**src/rtl/fifo_wr_arbiter.sv**
```systemverilog
// fifo_wr_arbiter: round-robin owner of the FIFO write port with bounded bursts,
// per-requester back-pressure and a shadow occupancy count with almost-full.
module fifo_wr_arbiter #(
  parameter int NREQ      = 4,
  parameter int DW        = 8,
  parameter int DEPTH     = 16,
  parameter int MAX_BURST = 4,
  parameter int AFULL_TH  = 12
) (
  input  logic                      clk,
  input  logic                      rst,
  input  logic [NREQ-1:0]           req_valid,
  input  logic [NREQ*DW-1:0]        req_data,
  output logic [NREQ-1:0]           req_ready,
  output logic                      fifo_wr,
  output logic [DW-1:0]             fifo_datain,
  input  logic                      fifo_full,
  input  logic                      fifo_rd,
  input  logic                      fifo_empty,
  output logic [2:0]                grant_id,
  output logic                      busy,
  output logic [$clog2(DEPTH):0]    level,
  output logic                      afull
);

  localparam int LW = $clog2(DEPTH) + 1;

  typedef enum logic {IDLE, GRANT} state_t;

  state_t        state_q, state_d;
  logic [2:0]    grant_id_q, grant_id_d;
  logic [2:0]    last_q, last_d;
  logic [3:0]    beat_cnt_q, beat_cnt_d;
  logic [LW-1:0] level_q, level_d;

  logic          g_valid;
  logic [DW-1:0] g_data;
  logic          found;
  logic [2:0]    pick;
  logic          wr_acc, rd_acc;

  // Select the current grantee's valid and data lanes.
  always_comb begin
    g_valid = 1'b0;
    g_data  = '0;
    for (int i = 0; i < NREQ; i++) begin
      if (grant_id_q == 3'(i)) begin
        g_valid = req_valid[i];
        g_data  = req_data[i*DW +: DW];
      end
    end
  end

  // Ready and write strobe exist only in GRANT; full stalls without dropping the grant.
  always_comb begin
    req_ready = '0;
    fifo_wr   = 1'b0;
    if (state_q == GRANT) begin
      for (int i = 0; i < NREQ; i++) begin
        if (grant_id_q == 3'(i)) req_ready[i] = ~fifo_full;
      end
      fifo_wr = g_valid & ~fifo_full;
    end
  end

  assign fifo_datain = g_data;

  // Round-robin pick: scan last+1, last+2, ... so the previous grantee comes last.
  always_comb begin
    found = 1'b0;
    pick  = last_q;
    for (int k = 1; k <= NREQ; k++) begin
      for (int j = 0; j < NREQ; j++) begin
        if (!found && req_valid[j] && (((int'(last_q) + k) % NREQ) == j)) begin
          found = 1'b1;
          pick  = 3'(j);
        end
      end
    end
  end

  // FSM next state, burst counting and shadow level accounting.
  always_comb begin
    state_d    = state_q;
    grant_id_d = grant_id_q;
    last_d     = last_q;
    beat_cnt_d = beat_cnt_q;
    case (state_q)
      IDLE: begin
        if (found) begin
          state_d    = GRANT;
          grant_id_d = pick;
          last_d     = pick;
          beat_cnt_d = '0;
        end
      end
      GRANT: begin
        if (!g_valid) begin
          state_d = IDLE;
        end else if (fifo_wr) begin
          beat_cnt_d = beat_cnt_q + 4'd1;
          if (beat_cnt_q + 4'd1 == 4'(MAX_BURST)) state_d = IDLE;
        end
      end
      default: state_d = IDLE;
    endcase

    wr_acc  = fifo_wr;
    rd_acc  = fifo_rd & ~fifo_empty;
    level_d = level_q;
    if (wr_acc && !rd_acc && (level_q != LW'(DEPTH)))
      level_d = level_q + LW'(1);
    else if (rd_acc && !wr_acc && (level_q != '0))
      level_d = level_q - LW'(1);
  end

  // State registers; reset parks the pointer so index 0 wins the first arbitration.
  always_ff @(posedge clk or posedge rst) begin
    if (rst) begin
      state_q    <= IDLE;
      grant_id_q <= '0;
      last_q     <= 3'(NREQ - 1);
      beat_cnt_q <= '0;
      level_q    <= '0;
    end else begin
      state_q    <= state_d;
      grant_id_q <= grant_id_d;
      last_q     <= last_d;
      beat_cnt_q <= beat_cnt_d;
      level_q    <= level_d;
    end
  end

  assign busy     = (state_q == GRANT);
  assign grant_id = grant_id_q;
  assign level    = level_q;
  assign afull    = (level_q >= LW'(AFULL_TH));

endmodule

```
**config.mk**
```make
export PLATFORM = ihp-sg13g2
export DESIGN_NAME = fifo_wr_arbiter
export DESIGN_NICKNAME = d
export VERILOG_FILES = /design/src/rtl/fifo_wr_arbiter.sv
export SDC_FILE = /design/constraint.sdc
export NUM_CORES = 1
export LEC_CHECK = 0
export BUFFER_PORTS_ARGS = -buffer_cell sg13g2_buf_4
export CAP_MARGIN = 0
export CELL_PAD_IN_SITES_DETAIL_PLACEMENT = 1
export CELL_PAD_IN_SITES_GLOBAL_PLACEMENT = 1
export CORE_UTILIZATION = 38
export DETAILED_ROUTE_END_ITERATION = 8
export GPL_ROUTABILITY_DRIVEN = 0
export PLACE_DENSITY = 0.91
export RECOVER_POWER = 50
export SYNTH_ARGS = -nofsm -noshare
export SYNTH_HDL_FRONTEND = slang
export SYNTH_SLANG_ARGS = --single-unit
```
**constraint.sdc**
```tcl
create_clock -name clk -period 2.65 [get_ports clk]
set_input_delay 0.795 -clock clk [delete_from_list [all_inputs] [get_ports clk]]
set_output_delay 0.795 -clock clk [all_outputs]
set_load 0.005 [all_outputs]
```
=== Yosys cells after proc, flatten, opt, wreduce, memory -nomap -nowiden ===
Cells that the tools add are included.

* Bits in latches: 0
* Word-level logic and storage cells: 164
* Output and inout port bits: 23
* Memory bits (read-only): 0
* Bits of input ports: 41
* Bits in registers: 16
* Memory bits (writable): 0
* Memories kept: 0

* Multiplexer cells: 57
* Bitwise logic cells: 9
* Magnitude comparators: 1
* Div/mod/pow operators: 0
* $add $sub $neg: 7
* Reductions and logical operators: 65
* Shift operators: 0
* Equal/unequal tests: 20
* $mul: 0

{| class="wikitable"
|+ Operators by type and width
! kind !! number
|-
| $logic_not A32 Y1 || 4
|-
| $mux W3 || 16
|-
| $logic_and A1 B1 Y1 || 35
|-
| $mux W8 || 4
|-
| $mux W1 || 29
|-
| $eq A3 B3 Y1 const B || 8
|-
| $eq A3 B2 Y1 const B || 6
|-
| $logic_not A1 Y1 || 17
|-
| $mux W4 || 4
|-
| $mux W5 || 2
|-
| $pmux W4 S2 || 1
|-
| $reduce_or A2 Y1 || 4
|-
| $add A5 B1 Y5 const B || 1
|-
| $ge A5 B4 Y1 const B || 1
|-
| $ne A5 B5 Y1 const B || 1
|-
| $reduce_bool A5 Y1 || 1
|-
| $sub A5 B1 Y5 const B || 1
|-
| $add A2 B1 Y2 const B || 2
|-
| $add A2 B2 Y2 const B || 2
|-
| $add A4 B1 Y4 const B || 1
|-
| $and A1 B1 Y1 const A || 4
|-
| $eq A4 B3 Y1 const B || 1
|-
| $ne A2 B2 Y1 const B || 2
|-
| $eq A3 B1 Y1 const B || 1
|-
| other kinds (8) || 11
|}

=== Logic depth before layout (Yosys ltp) ===
Gate-level depths: netlist of run 1.

* Word-level depth: 68
* Gate-level depth with buffers: 6
* Depth with buffers taken out: 5

=== Worst setup path after synthesis of run 1 ===
No wires, ideal clock.

* Path kind: input to output
* From: input req_valid[2]
* To: output fifo_wr
* Required time: 1.855 ns
* Arrival time: 1.212 ns
* Path slack: 0.643 ns
* Stages on the path: 3
* Cells stage by stage: mux4_1 nand2_2 inv_4

* Longest elaborated chain between the ends: 4

{| class="wikitable"
|+ RTL lines
! element !! RTL line !! text
|-
| from (decl) || 12 || <nowiki>input logic [NREQ-1:0] req_valid,</nowiki>
|-
| $mux W1 (2 in a row) || 47 || <nowiki>if (grant_id_q == 3'(i)) begin</nowiki>
|-
| $and A1 B1 Y1 || 62 || <nowiki>fifo_wr = g_valid & ~fifo_full;</nowiki>
|-
| $mux W1 || 58 || <nowiki>if (state_q == GRANT) begin</nowiki>
|-
| to (decl) || 15 || <nowiki>output logic fifo_wr,</nowiki>
|}

No other way between the ends.

=== Worst setup path after layout of run 1 ===
* From: input req_valid[3]
* To: output fifo_wr

* Longest elaborated chain between the ends: 3

{| class="wikitable"
|+ RTL lines
! element !! RTL line
|-
| $mux W1 || 47
|-
| $and A1 B1 Y1 || 62
|-
| $mux W1 || 58
|}

No other way between the ends.

==> flow_summary.json, run 1 <==
{
  "worst_skew_pair.late_latency_ps": 170,
  "yosys.area_share.xor_xnor_pct": 2.18,
  "postSynthAreaPerCell_um2": 16.3,
  "route.antenna.remaining_nets": 0,
  "worstSetupStartpoint": "req_valid[3]",
  "synth_compound_area_share_pct": 9.97,
  "cts_setup_buffers": 0,
  "synth_mux_area_share_pct": 18.9,
  "timing.critical_path.slowest_cell_delay_ps": 310,
  "setup.worst_path.class": "primary input to output port",
  "number_of_library_cell_types_mapped_by_synthesis": 33,
  "ff2ff_path_depth": 5,
  "syn-cell-area_um2": 2000,
  "post-route-min-period_ps": 2370,
  "clkSinkCount": 14,
  "cts_resized": 0,
  "synth.top_cells.by_area": "sg13g2_dfrbpq_1 (34%), sg13g2_mux4_1 (17%), sg13g2_nor2_1 (4.0%), sg13g2_nand3_1 (3.6%), sg13g2_a21o_1 (3.2%)",
  "drc": 0,
  "layout.nets": 232,
  "routed_wire_length_per_instance_um": 30.2,
  "fin_tns_setup_ps": 0,
  "run_status": "finished clean",
  "skew_ps": 0.508,
  "floorplan.rows": 18,
  "rsz0062_at_grt": "no",
  "worstPathCellList": "buf_1 > mux4_1 > nand2_2 > inv_4 > buf_4",
  "layout-area-overhead-vs-synth_pct": 46.2,
  "pin_count": 64,
  "worst-r2r-setup-slack_ps": 1360,
  "fill_cells": 323,
  "timing.critical_path.max_delay_family": "multiplexers",
  "chipHeight_um": 108,
  "htree_levels": 1,
  "worst-endpoint-arrival_ps": 1570,
  "cp.depth": 5,
  "syn-num-nets": 164,
  "drtIter0Drc": 67,
  "hold_class": "flop to flop",
  "finalHoldViolCount": 0,
  "critical-path-slowest-cell": "sg13g2_mux4_1",
  "post-place-cells": 186,
  "fanout_violations": 0,
  "worst_slew_pin_slew_ps": 278,
  "peakVddDrop_v": 0.00532,
  "crit-reg2reg-capture": "level[0]",
  "post-route-cell-area_um2": 2930,
  "cp-endpoint": "fifo_wr",
  "finalSetupViolations": 0,
  "grt_start_max_net_pins": 9,
  "num_antenna_cells": 0,
  "numPortBuffers": 62,
  "tritoncts.num_buffers": 3,
  "ys_seq_area_share_pct": 34.3,
  "core_area_um2": 4900,
  "main_combinational_cell_family_by_area_after_synthesis": "simple AND/OR/NAND/NOR gates",
  "synth_simple_gate_area_share_pct": 27.5,
  "crit_path_start_kind": "primary input",
  "cts_hold_fix_bufs": 0,
  "final_min_period_over_clock_period_pct": 89.3,
  "synth_largest_type_area_fraction_pct": 34.3,
  "maximum_fanout_along_the_worst_path": 8,
  "floorplan.die.width_um": 108,
  "grt_first_pass_wirelength_mm": 8.55,
  "dpl_cell_area_um2": 2890,
  "required_ps": 1860,
  "postRouteWirelength_mm": 5.70,
  "post_synth_inst_count": 123,
  "clock-root-buffer": "sg13g2_buf_4",
  "reg2reg_from": "grant_id[0]",
  "worst-path-buf-inv": 3,
  "worstSetupEndpointType": "output port",
  "flip_flop_and_latch_count_after_synthesis": 14,
  "leakage_nw": 127,
  "drv.max_cap_violation_count": 0,
  "grt_util_all_layers_pct": 6.76,
  "design.die.area_um2": 11600,
  "grt-ovfl-total": 0,
  "cellPowerDensity_nw_per_um2": 390,
  "tritoncts": "done",
  "worst_slew_margin_relative_to_its_limit_pct": 88.9,
  "first_global_vias": 1195,
  "routed_via_density": 6.14,
  "vias": 1161,
  "synth.yosys.warnings": 1,
  "tap-cell-count": 0,
  "dp.final_hpwl_mm": 4.93,
  "synth_top_area_cell": "sg13g2_dfrbpq_1",
  "fmax_mhz": 423,
  "detailedRoute.firstPassIterationCount": 4,
  "drive_gt1_share_pct": 32.3,
  "clockBufferDepth": 2,
  "final_core_util_pct": 59.7,
  "fin_cells": 189,
  "cts.reportedPaths.clkPinSlew_ps": 40,
  "slew_violations": 0,
  "initial_core_util_pct": 40.9,
  "grt_antenna_before_repair": 0
}
-- state kept, by name (all words and copies together), names as in the netlist --
name	count
level	5
last_q	2
beat_cnt_q	4
busy	1
grant_id	2
-- kinds of logic (layout without fill, tap and decap cells) --
kind of cell              after synthesis  after routing
other                                   1              1
DFF                                    14             14
buffers and inverters                  18             84
muxes                                  11             11
and+or+nand+nor                        57             57
xor gates and xnor gates                3              3
AOI/OAI and AO/OA                      19             19
-- metrics by stage --
step	hold slack (ps)	worst slack [ps]	total power, mW
floorplan	270	643	0.810
global placement	296	398	1.05
detailed placement	297	374	1.07
CTS	311	353	1.16
global route	320	240	1.21
finish	310	283	1.14
-- synthesized netlist by cell type, drive strengths merged --
cell and number:
nor4 6, nand2 8, inv 10, nor2b 1, a21oi 6, a22oi 2, or3 1, dfrbpq 14
a21o 5, and3 1, mux2 2, and4 3, nor3 3, a221oi 1, mux4 9, buf 8
nand3 8, xnor2 1, or4 1, nand3b 1, nand4 3, nor2 11, or2 3, o21ai 5
and2 5, xor2 2, nand2b 2, tielo 1
-- worst min path at each step --
| stage | from | endpoint | slack, ps | depth (start not counted) |
|---|---|---|---|---|
| final | beat_cnt_q[3] | beat_cnt_q[3] | 310 | 1 |
| after global routing | beat_cnt_q[3] | beat_cnt_q[3] | 320 | 1 |
| after CTS | beat_cnt_q[3] | beat_cnt_q[3] | 310 | 1 |
| after detailed placement | beat_cnt_q[3] | beat_cnt_q[3] | 300 | 1 |
| after global placement | beat_cnt_q[3] | beat_cnt_q[3] | 300 | 1 |
| after floorplan | beat_cnt_q[3] | beat_cnt_q[3] | 270 | 1 |
-- layout make-up --
| cell class | count | area, µm² | area share (%) |
|---|---|---|---|
| inverters | 10 | 59.9 | 2.05 |
| repair buffers | 71 | 958 | 32.7 |
| multi-input cells | 90 | 1170 | 40.0 |
| clock buffers | 3 | 43.5 | 1.49 |
| tie cells | 1 | 7.26 | 0.248 |
| flip-flops and latches | 14 | 686 | 23.4 |
-- layer usage --
metal | up-vias | wire length (µm) | GRT usage (%) | part of all wire (%)
Metal3 | 22 | 2720 | 9.96 | 48
Metal4 | 0 | 102 | 0.170 | 1.8
Metal1 | 600 | - | - | -
Metal5 | - | 0 | 0 | 0
Metal2 | 539 | 2880 | 17.9 | 50
-- placed cells by master, fill, tap and decap left out, drive strengths merged --
cell / count
nand3: 8
a21oi: 6
o21ai: 5
and3: 1
nor2: 11
dfrbpq: 14
inv: 10
nand4: 3
or2: 3
or4: 1
and4: 3
a221oi: 1
buf: 67
a21o: 5
a22oi: 2
nand3b: 1
mux2: 2
tielo: 1
dlygate4sd2: 7
xnor2: 1
nand2: 8
nor4: 6
nor2b: 1
nand2b: 2
xor2: 2
nor3: 3
mux4: 9
and2: 5
or3: 1
-- where the power goes --
group / internal, mW / switching (mW)
Combinational: 0.358 / 0.241
Sequential: 0.392 / 0.0684
Clock: 0.0417 / 0.0391
Total: 0.792 / 0.349
-- worst register-to-register path, delay by kind of cell (launching register included) --
family	cells	stage delay, ps
buffers and inverters	1	70
DFF	1	280
muxes	2	480
and+or+nand+nor	2	300
(Power assumes the default switching activity.)
==> run 2: changes to the inputs <==
==> constraint.sdc (replaced) <==
create_clock -name clk -period 2.8 [get_ports clk]
set_input_delay 0.84 -clock clk [delete_from_list [all_inputs] [get_ports clk]]
set_output_delay 0.84 -clock clk [all_outputs]
set_load 0.005 [all_outputs]
==> run 2 against run 1 <==
  * Final cell count is the same
  * Global-route usage is the same
  * Sequential share of layout area is essentially flat
  * Critical endpoint unchanged
  * Largest cell class unchanged
==> flow_summary.json, run 2 (synthesized netlist as in run 1, its figures left out) <==
{
  "run_status": "finished clean",
  "tritoncts": "done",
  "detailedRoute.firstPassIterationCount": 4,
  "largest_register_ffs": 5,
  "num_antenna_cells": 0,
  "clock-root-buffer": "sg13g2_buf_4",
  "grt_util_all_layers_pct": 6.76,
  "routed_via_density": 6.13,
  "ff2ff_path_depth": 5,
  "maximum_fanout_along_the_worst_path": 8,
  "worst-r2r-setup-slack_ps": 1430,
  "drive_gt1_share_pct": 31.7,
  "fanout_violations": 0,
  "final_setup_slack_of_the_worst_path_ps": 259,
  "clkSinkCount": 14,
  "peakVddDrop_v": 0.00505,
  "layout.nets": 232,
  "fmax_mhz": 394,
  "floorplan.die.width_um": 108,
  "detailedPlace.worstSlack_ps": 434,
  "setup.worst_path.class": "primary input to output port",
  "worst-endpoint-arrival_ps": 1700,
  "grt_antenna_before_repair": 0,
  "grt_start_max_net_pins": 9,
  "core_area_um2": 4900,
  "numPortBuffers": 62,
  "cp-endpoint": "fifo_wr",
  "required_ps": 1960,
  "grt-ovfl-total": 0,
  "rsz0062_at_grt": "no",
  "grt_first_pass_wirelength_mm": 8.55,
  "postRouteWirelength_mm": 5.69,
  "final_cell_mix": "sg13g2_buf_4 (57), sg13g2_dfrbpq_1 (14), sg13g2_nor2_1 (11), sg13g2_buf_1 (10)",
  "hold_class": "flop to flop",
  "skew_ps": 0.245,
  "layout-area-overhead-vs-synth_pct": 46.1,
  "worst_slew_pin_slew_ps": 278,
  "fin_tns_setup_ps": 0,
  "worst_slew_margin_relative_to_its_limit_pct": 88.9,
  "finalHoldViolCount": 0,
  "slew_violations": 0,
  "drv.max_cap_violation_count": 0,
  "reg2reg_from": "grant_id[0]",
  "first_global_vias": 1195,
  "cts_resized": 0,
  "htree_levels": 1,
  "cts.reportedPaths.clkPinSlew_ps": 40,
  "drc": 0,
  "mostFrequentLayoutCell": "sg13g2_buf_4",
  "worst_skew_pair.late_latency_ps": 170,
  "initial_core_util_pct": 40.9,
  "cts_hold_fix_bufs": 0,
  "post-route-min-period_ps": 2540,
  "tritoncts.num_buffers": 3,
  "drtIter0Drc": 67,
  "final_min_period_over_clock_period_pct": 90.8,
  "tap-cell-count": 0,
  "leakage_nw": 127,
  "intPower_mw": 0.749,
  "switching_share_pct": 30.5,
  "combinationalPowerShare_pct": 52.4,
  "worstSetupStartpoint": "req_valid[3]",
  "design.die.area_um2": 11600,
  "clockBufferDepth": 2,
  "seq_power_share_pct": 40.4,
  "crit-reg2reg-capture": "level[0]",
  "vias": 1158,
  "worstSetupEndpointType": "output port",
  "dp.final_hpwl_mm": 4.93,
  "chipHeight_um": 108,
  "cellPowerDensity_nw_per_um2": 369,
  "routed_wire_length_per_instance_um": 30.1,
  "floorplan.rows": 18,
  "p_switching_mw": 0.329,
  "finalSetupViolations": 0,
  "pin_count": 64,
  "crit_path_start_kind": "primary input",
  "cts_setup_buffers": 0,
  "power_frac_clock_pct": 7.1,
  "route.antenna.remaining_nets": 0
}
## run 2: power by group through the flow
| stage | Combinational, mW | Clock [mW] | Sequential [mW] |
|---|---|---|---|
| floorplan | 0.354 | 0 | 0.412 |
| global placement | 0.555 | 0 | 0.438 |
| detailed placement | 0.572 | 0 | 0.441 |
| CTS | 0.579 | 0.0790 | 0.439 |
| global route | 0.615 | 0.0848 | 0.447 |
| finish | 0.565 | 0.0767 | 0.436 |
## run 2: final cells by class
type / instances / area, µm²
sequential: 14 / 686
inverter: 10 / 59.9
multi-input combinational: 90 / 1170
timing repair buffer: 71 / 958
tie: 1 / 7.26
fill: 322 / 1980
clock buffer: 3 / 43.5
## run 2: stage by stage
step / power [mW] / std cells / util [%] / instance area (µm²) / hold slack [ps]
after floorplan: 0.766 / 123 / - / 2000 / 270
after global placement: 0.992 / 186 / 59.0 / 2890 / 296
after detailed placement: 1.01 / 186 / 59.0 / 2890 / 297
after CTS: 1.10 / 189 / 59.9 / 2930 / 311
after global routing: 1.15 / 189 / 59.7 / 2920 / 320
final: 1.08 / 189 / 59.7 / 2920 / 310
## run 2: critical path, stage by stage
cell and delay [ps]:
sg13g2_buf_1 120, sg13g2_mux4_1 300, sg13g2_nand2_1 250, sg13g2_inv_4 90, sg13g2_buf_4 100
## run 2: how the worst min path moves through the flow
stage	from	endpoint	slack, ps	depth (start not counted)
after floorplan	beat_cnt_q[3]	beat_cnt_q[3]	270	1
after global placement	beat_cnt_q[3]	beat_cnt_q[3]	300	1
after detailed placement	beat_cnt_q[3]	beat_cnt_q[3]	300	1
after CTS	beat_cnt_q[3]	beat_cnt_q[3]	310	1
after global routing	beat_cnt_q[3]	beat_cnt_q[3]	320	1
final	beat_cnt_q[3]	beat_cnt_q[3]	310	1
## run 2: layer usage
metal	GRT usage, %	vias to the layer above	routed length [µm]
Metal3	9.96	24	2710
Metal5	0	-	0
Metal4	0.170	0	124
Metal1	-	599	-
Metal2	17.9	535	2850
==> run 3: changes to the inputs <==
--- a/config.mk
+++ b/config.mk
@@ -9,10 +9,10 @@
 export CAP_MARGIN = 0
 export CELL_PAD_IN_SITES_DETAIL_PLACEMENT = 1
 export CELL_PAD_IN_SITES_GLOBAL_PLACEMENT = 1
-export CORE_UTILIZATION = 38
+export CORE_UTILIZATION = 32
 export DETAILED_ROUTE_END_ITERATION = 8
 export GPL_ROUTABILITY_DRIVEN = 0
-export PLACE_DENSITY = 0.91
+export PLACE_DENSITY = 0.82
 export RECOVER_POWER = 50
 export SYNTH_ARGS = -nofsm -noshare
 export SYNTH_HDL_FRONTEND = slang
==> constraint.sdc (replaced) <==
create_clock -name clk -period 2.3 [get_ports clk]
set_input_delay 0.69 -clock clk [delete_from_list [all_inputs] [get_ports clk]]
set_output_delay 0.69 -clock clk [all_outputs]
set_load 0.005 [all_outputs]
==> run 3 against run 2 <==
  * Sequential power up 21%
  * Clock skew grew 1.4 ps
  * Sequential cell count stayed put
  * Clock power increased by 24%
  * Critical path depth did not move
  * Via count fell by 3.4%
  * Cell area is 0.37% higher
  * Global-route usage fell by 0.67 points
  * Total power grew 21%
  * Die area rose by 12%
  * Clock-buffer cell count stayed put
==> flow_summary.json, run 3 (synthesized netlist as in run 1, its figures left out) <==
{
  "tritoncts": "done",
  "cts_resized": 0,
  "worst_hold_path.num_cells": 1,
  "hold_class": "flop to flop",
  "post-route-min-period_ps": 2150,
  "maximum_fanout_along_the_worst_path": 8,
  "numPortBuffers": 62,
  "cp.depth": 5,
  "switching_share_pct": 30.1,
  "floorplan.rows": 20,
  "slew_violations": 0,
  "combinationalPowerShare_pct": 52.4,
  "clockBufferDepth": 2,
  "critical-path-slowest-cell": "sg13g2_mux4_1",
  "finalHoldViolCount": 0,
  "final_min_period_over_clock_period_pct": 93.3,
  "intPower_mw": 0.912,
  "cellPowerDensity_nw_per_um2": 445,
  "drtIter0Drc": 81,
  "tap-cell-count": 0,
  "design.die.area_um2": 13000,
  "p_switching_mw": 0.393,
  "tritoncts.num_buffers": 3,
  "skew_ps": 1.61,
  "rsz0062_at_grt": "no",
  "cts_hold_fix_bufs": 0,
  "routed_via_density": 5.89,
  "floorplan.die.width_um": 114,
  "leakage_nw": 190,
  "num_antenna_cells": 0,
  "layout-area-overhead-vs-synth_pct": 46.6,
  "fmax_mhz": 466,
  "timing.critical_path.max_delay_family": "multiplexers",
  "worst-path-buf-inv": 3,
  "grt-ovfl-total": 0,
  "worst_slew_pin_slew_ps": 247,
  "seq_power_share_pct": 40.3,
  "worst_skew_pair.late_latency_ps": 180,
  "clkSinkCount": 14,
  "fill_cells": 420,
  "core_area_um2": 5950,
  "route.antenna.remaining_nets": 0,
  "required_ps": 1610,
  "drc": 0,
  "vias": 1119,
  "worst_slew_margin_relative_to_its_limit_pct": 90.2,
  "peakVddDrop_v": 0.00438,
  "detailedRoute.firstPassIterationCount": 4,
  "worstPathCellList": "buf_1 > mux4_1 > nand2_2 > inv_4 > buf_4",
  "final_cell_mix": "sg13g2_buf_4 (56), sg13g2_dfrbpq_1 (14), sg13g2_nor2_1 (11), sg13g2_buf_1 (11)",
  "finalSetupViolations": 0,
  "grt_antenna_before_repair": 0,
  "postRouteWirelength_mm": 5.77,
  "largest_register_ffs": 5,
  "run_status": "finished clean",
  "htree_levels": 1,
  "drv.max_cap_violation_count": 0,
  "setup.worst_path.class": "primary input to output port",
  "chipHeight_um": 114,
  "power_frac_clock_pct": 7.3,
  "first_global_vias": 1248,
  "dp.final_hpwl_mm": 5.06,
  "drive_gt1_share_pct": 31.6,
  "dpl_cell_area_um2": 2900,
  "pin_count": 64,
  "mostFrequentLayoutCell": "sg13g2_buf_4",
  "cts.reportedPaths.clkPinSlew_ps": 40,
  "crit_path_start_kind": "primary input",
  "fanout_violations": 0,
  "grt_util_all_layers_pct": 6.09,
  "worstSetupEndpointType": "output port",
  "routed_wire_length_per_instance_um": 30.4,
  "layout.nets": 233,
  "clock-root-buffer": "sg13g2_buf_4",
  "cts_setup_buffers": 0,
  "initial_core_util_pct": 33.6,
  "grt_start_max_net_pins": 9,
  "post-route-cell-area_um2": 2930,
  "worst-endpoint-arrival_ps": 1460,
  "fin_tns_setup_ps": 0,
  "grt_first_pass_wirelength_mm": 8.65,
  "worst-r2r-setup-slack_ps": 1030,
  "timing.critical_path.slowest_cell_delay_ps": 300,
  "ff2ff_path_depth": 4
}
-- run 3: worst paths after layout --
check,from,to
hold / removal,beat_cnt_q[3],beat_cnt_q[3]
min in group asynchronous,rst,grant_id[1]
max in group asynchronous,rst,beat_cnt_q[2]
setup reg to reg,grant_id[0],level[4]
setup / recovery,req_valid[3],fifo_wr
hold reg to reg,beat_cnt_q[3],beat_cnt_q[3]
-- run 3: metal layers --
| layer | vias to the layer above | routed length (µm) | track usage (%) |
|---|---|---|---|
| Metal1 | 604 | - | - |
| Metal2 | 501 | 2820 | 15.1 |
| Metal3 | 14 | 2880 | 9.89 |
| Metal4 | 0 | 63 | 0 |
| Metal5 | - | 0 | 0 |
-- run 3: power groups by stage --
stage / combinational (mW) / sequential, mW / clock, mW
2_1_floorplan: 0.431 / 0.502 / 0
3_3_place_gp: 0.677 / 0.531 / 0
3_5_place_dp: 0.699 / 0.534 / 0
4_1_cts: 0.702 / 0.530 / 0.0998
5_1_grt: 0.749 / 0.536 / 0.107
6_report: 0.683 / 0.526 / 0.0954
-- run 3: per-stage QoR --
stage          setup WS [ps]  std cells  total power, mW  hold WS [ps]  utilization, %
6_report                 155        190             1.30           312            49.3
3_5_place_dp             216        187             1.23           302            48.7
5_1_grt                 80.9        190             1.39           335            49.3
3_3_place_gp             252        187             1.21           289            48.7
2_1_floorplan            503        123            0.933           270               -
4_1_cts                  210        190             1.33           317            49.4
-- run 3: area by class of cell --
cell class | instances | area, µm² | area share [%]
clock buffer | 3 | 43.5 | 1.48
inverter | 10 | 59.9 | 2.04
multi-input combinational | 90 | 1170 | 40.0
sequential | 14 | 686 | 23.4
tie | 1 | 7.26 | 0.247
timing repair buffer | 72 | 965 | 32.9
-- run 3: worst register-to-register path, stage delays in order (launching register included) --
cell and delay [ps]:
sg13g2_dfrbpq_1 260, sg13g2_mux4_1 340, sg13g2_and4_1 290, sg13g2_and4_1 220
sg13g2_nor4_2 50
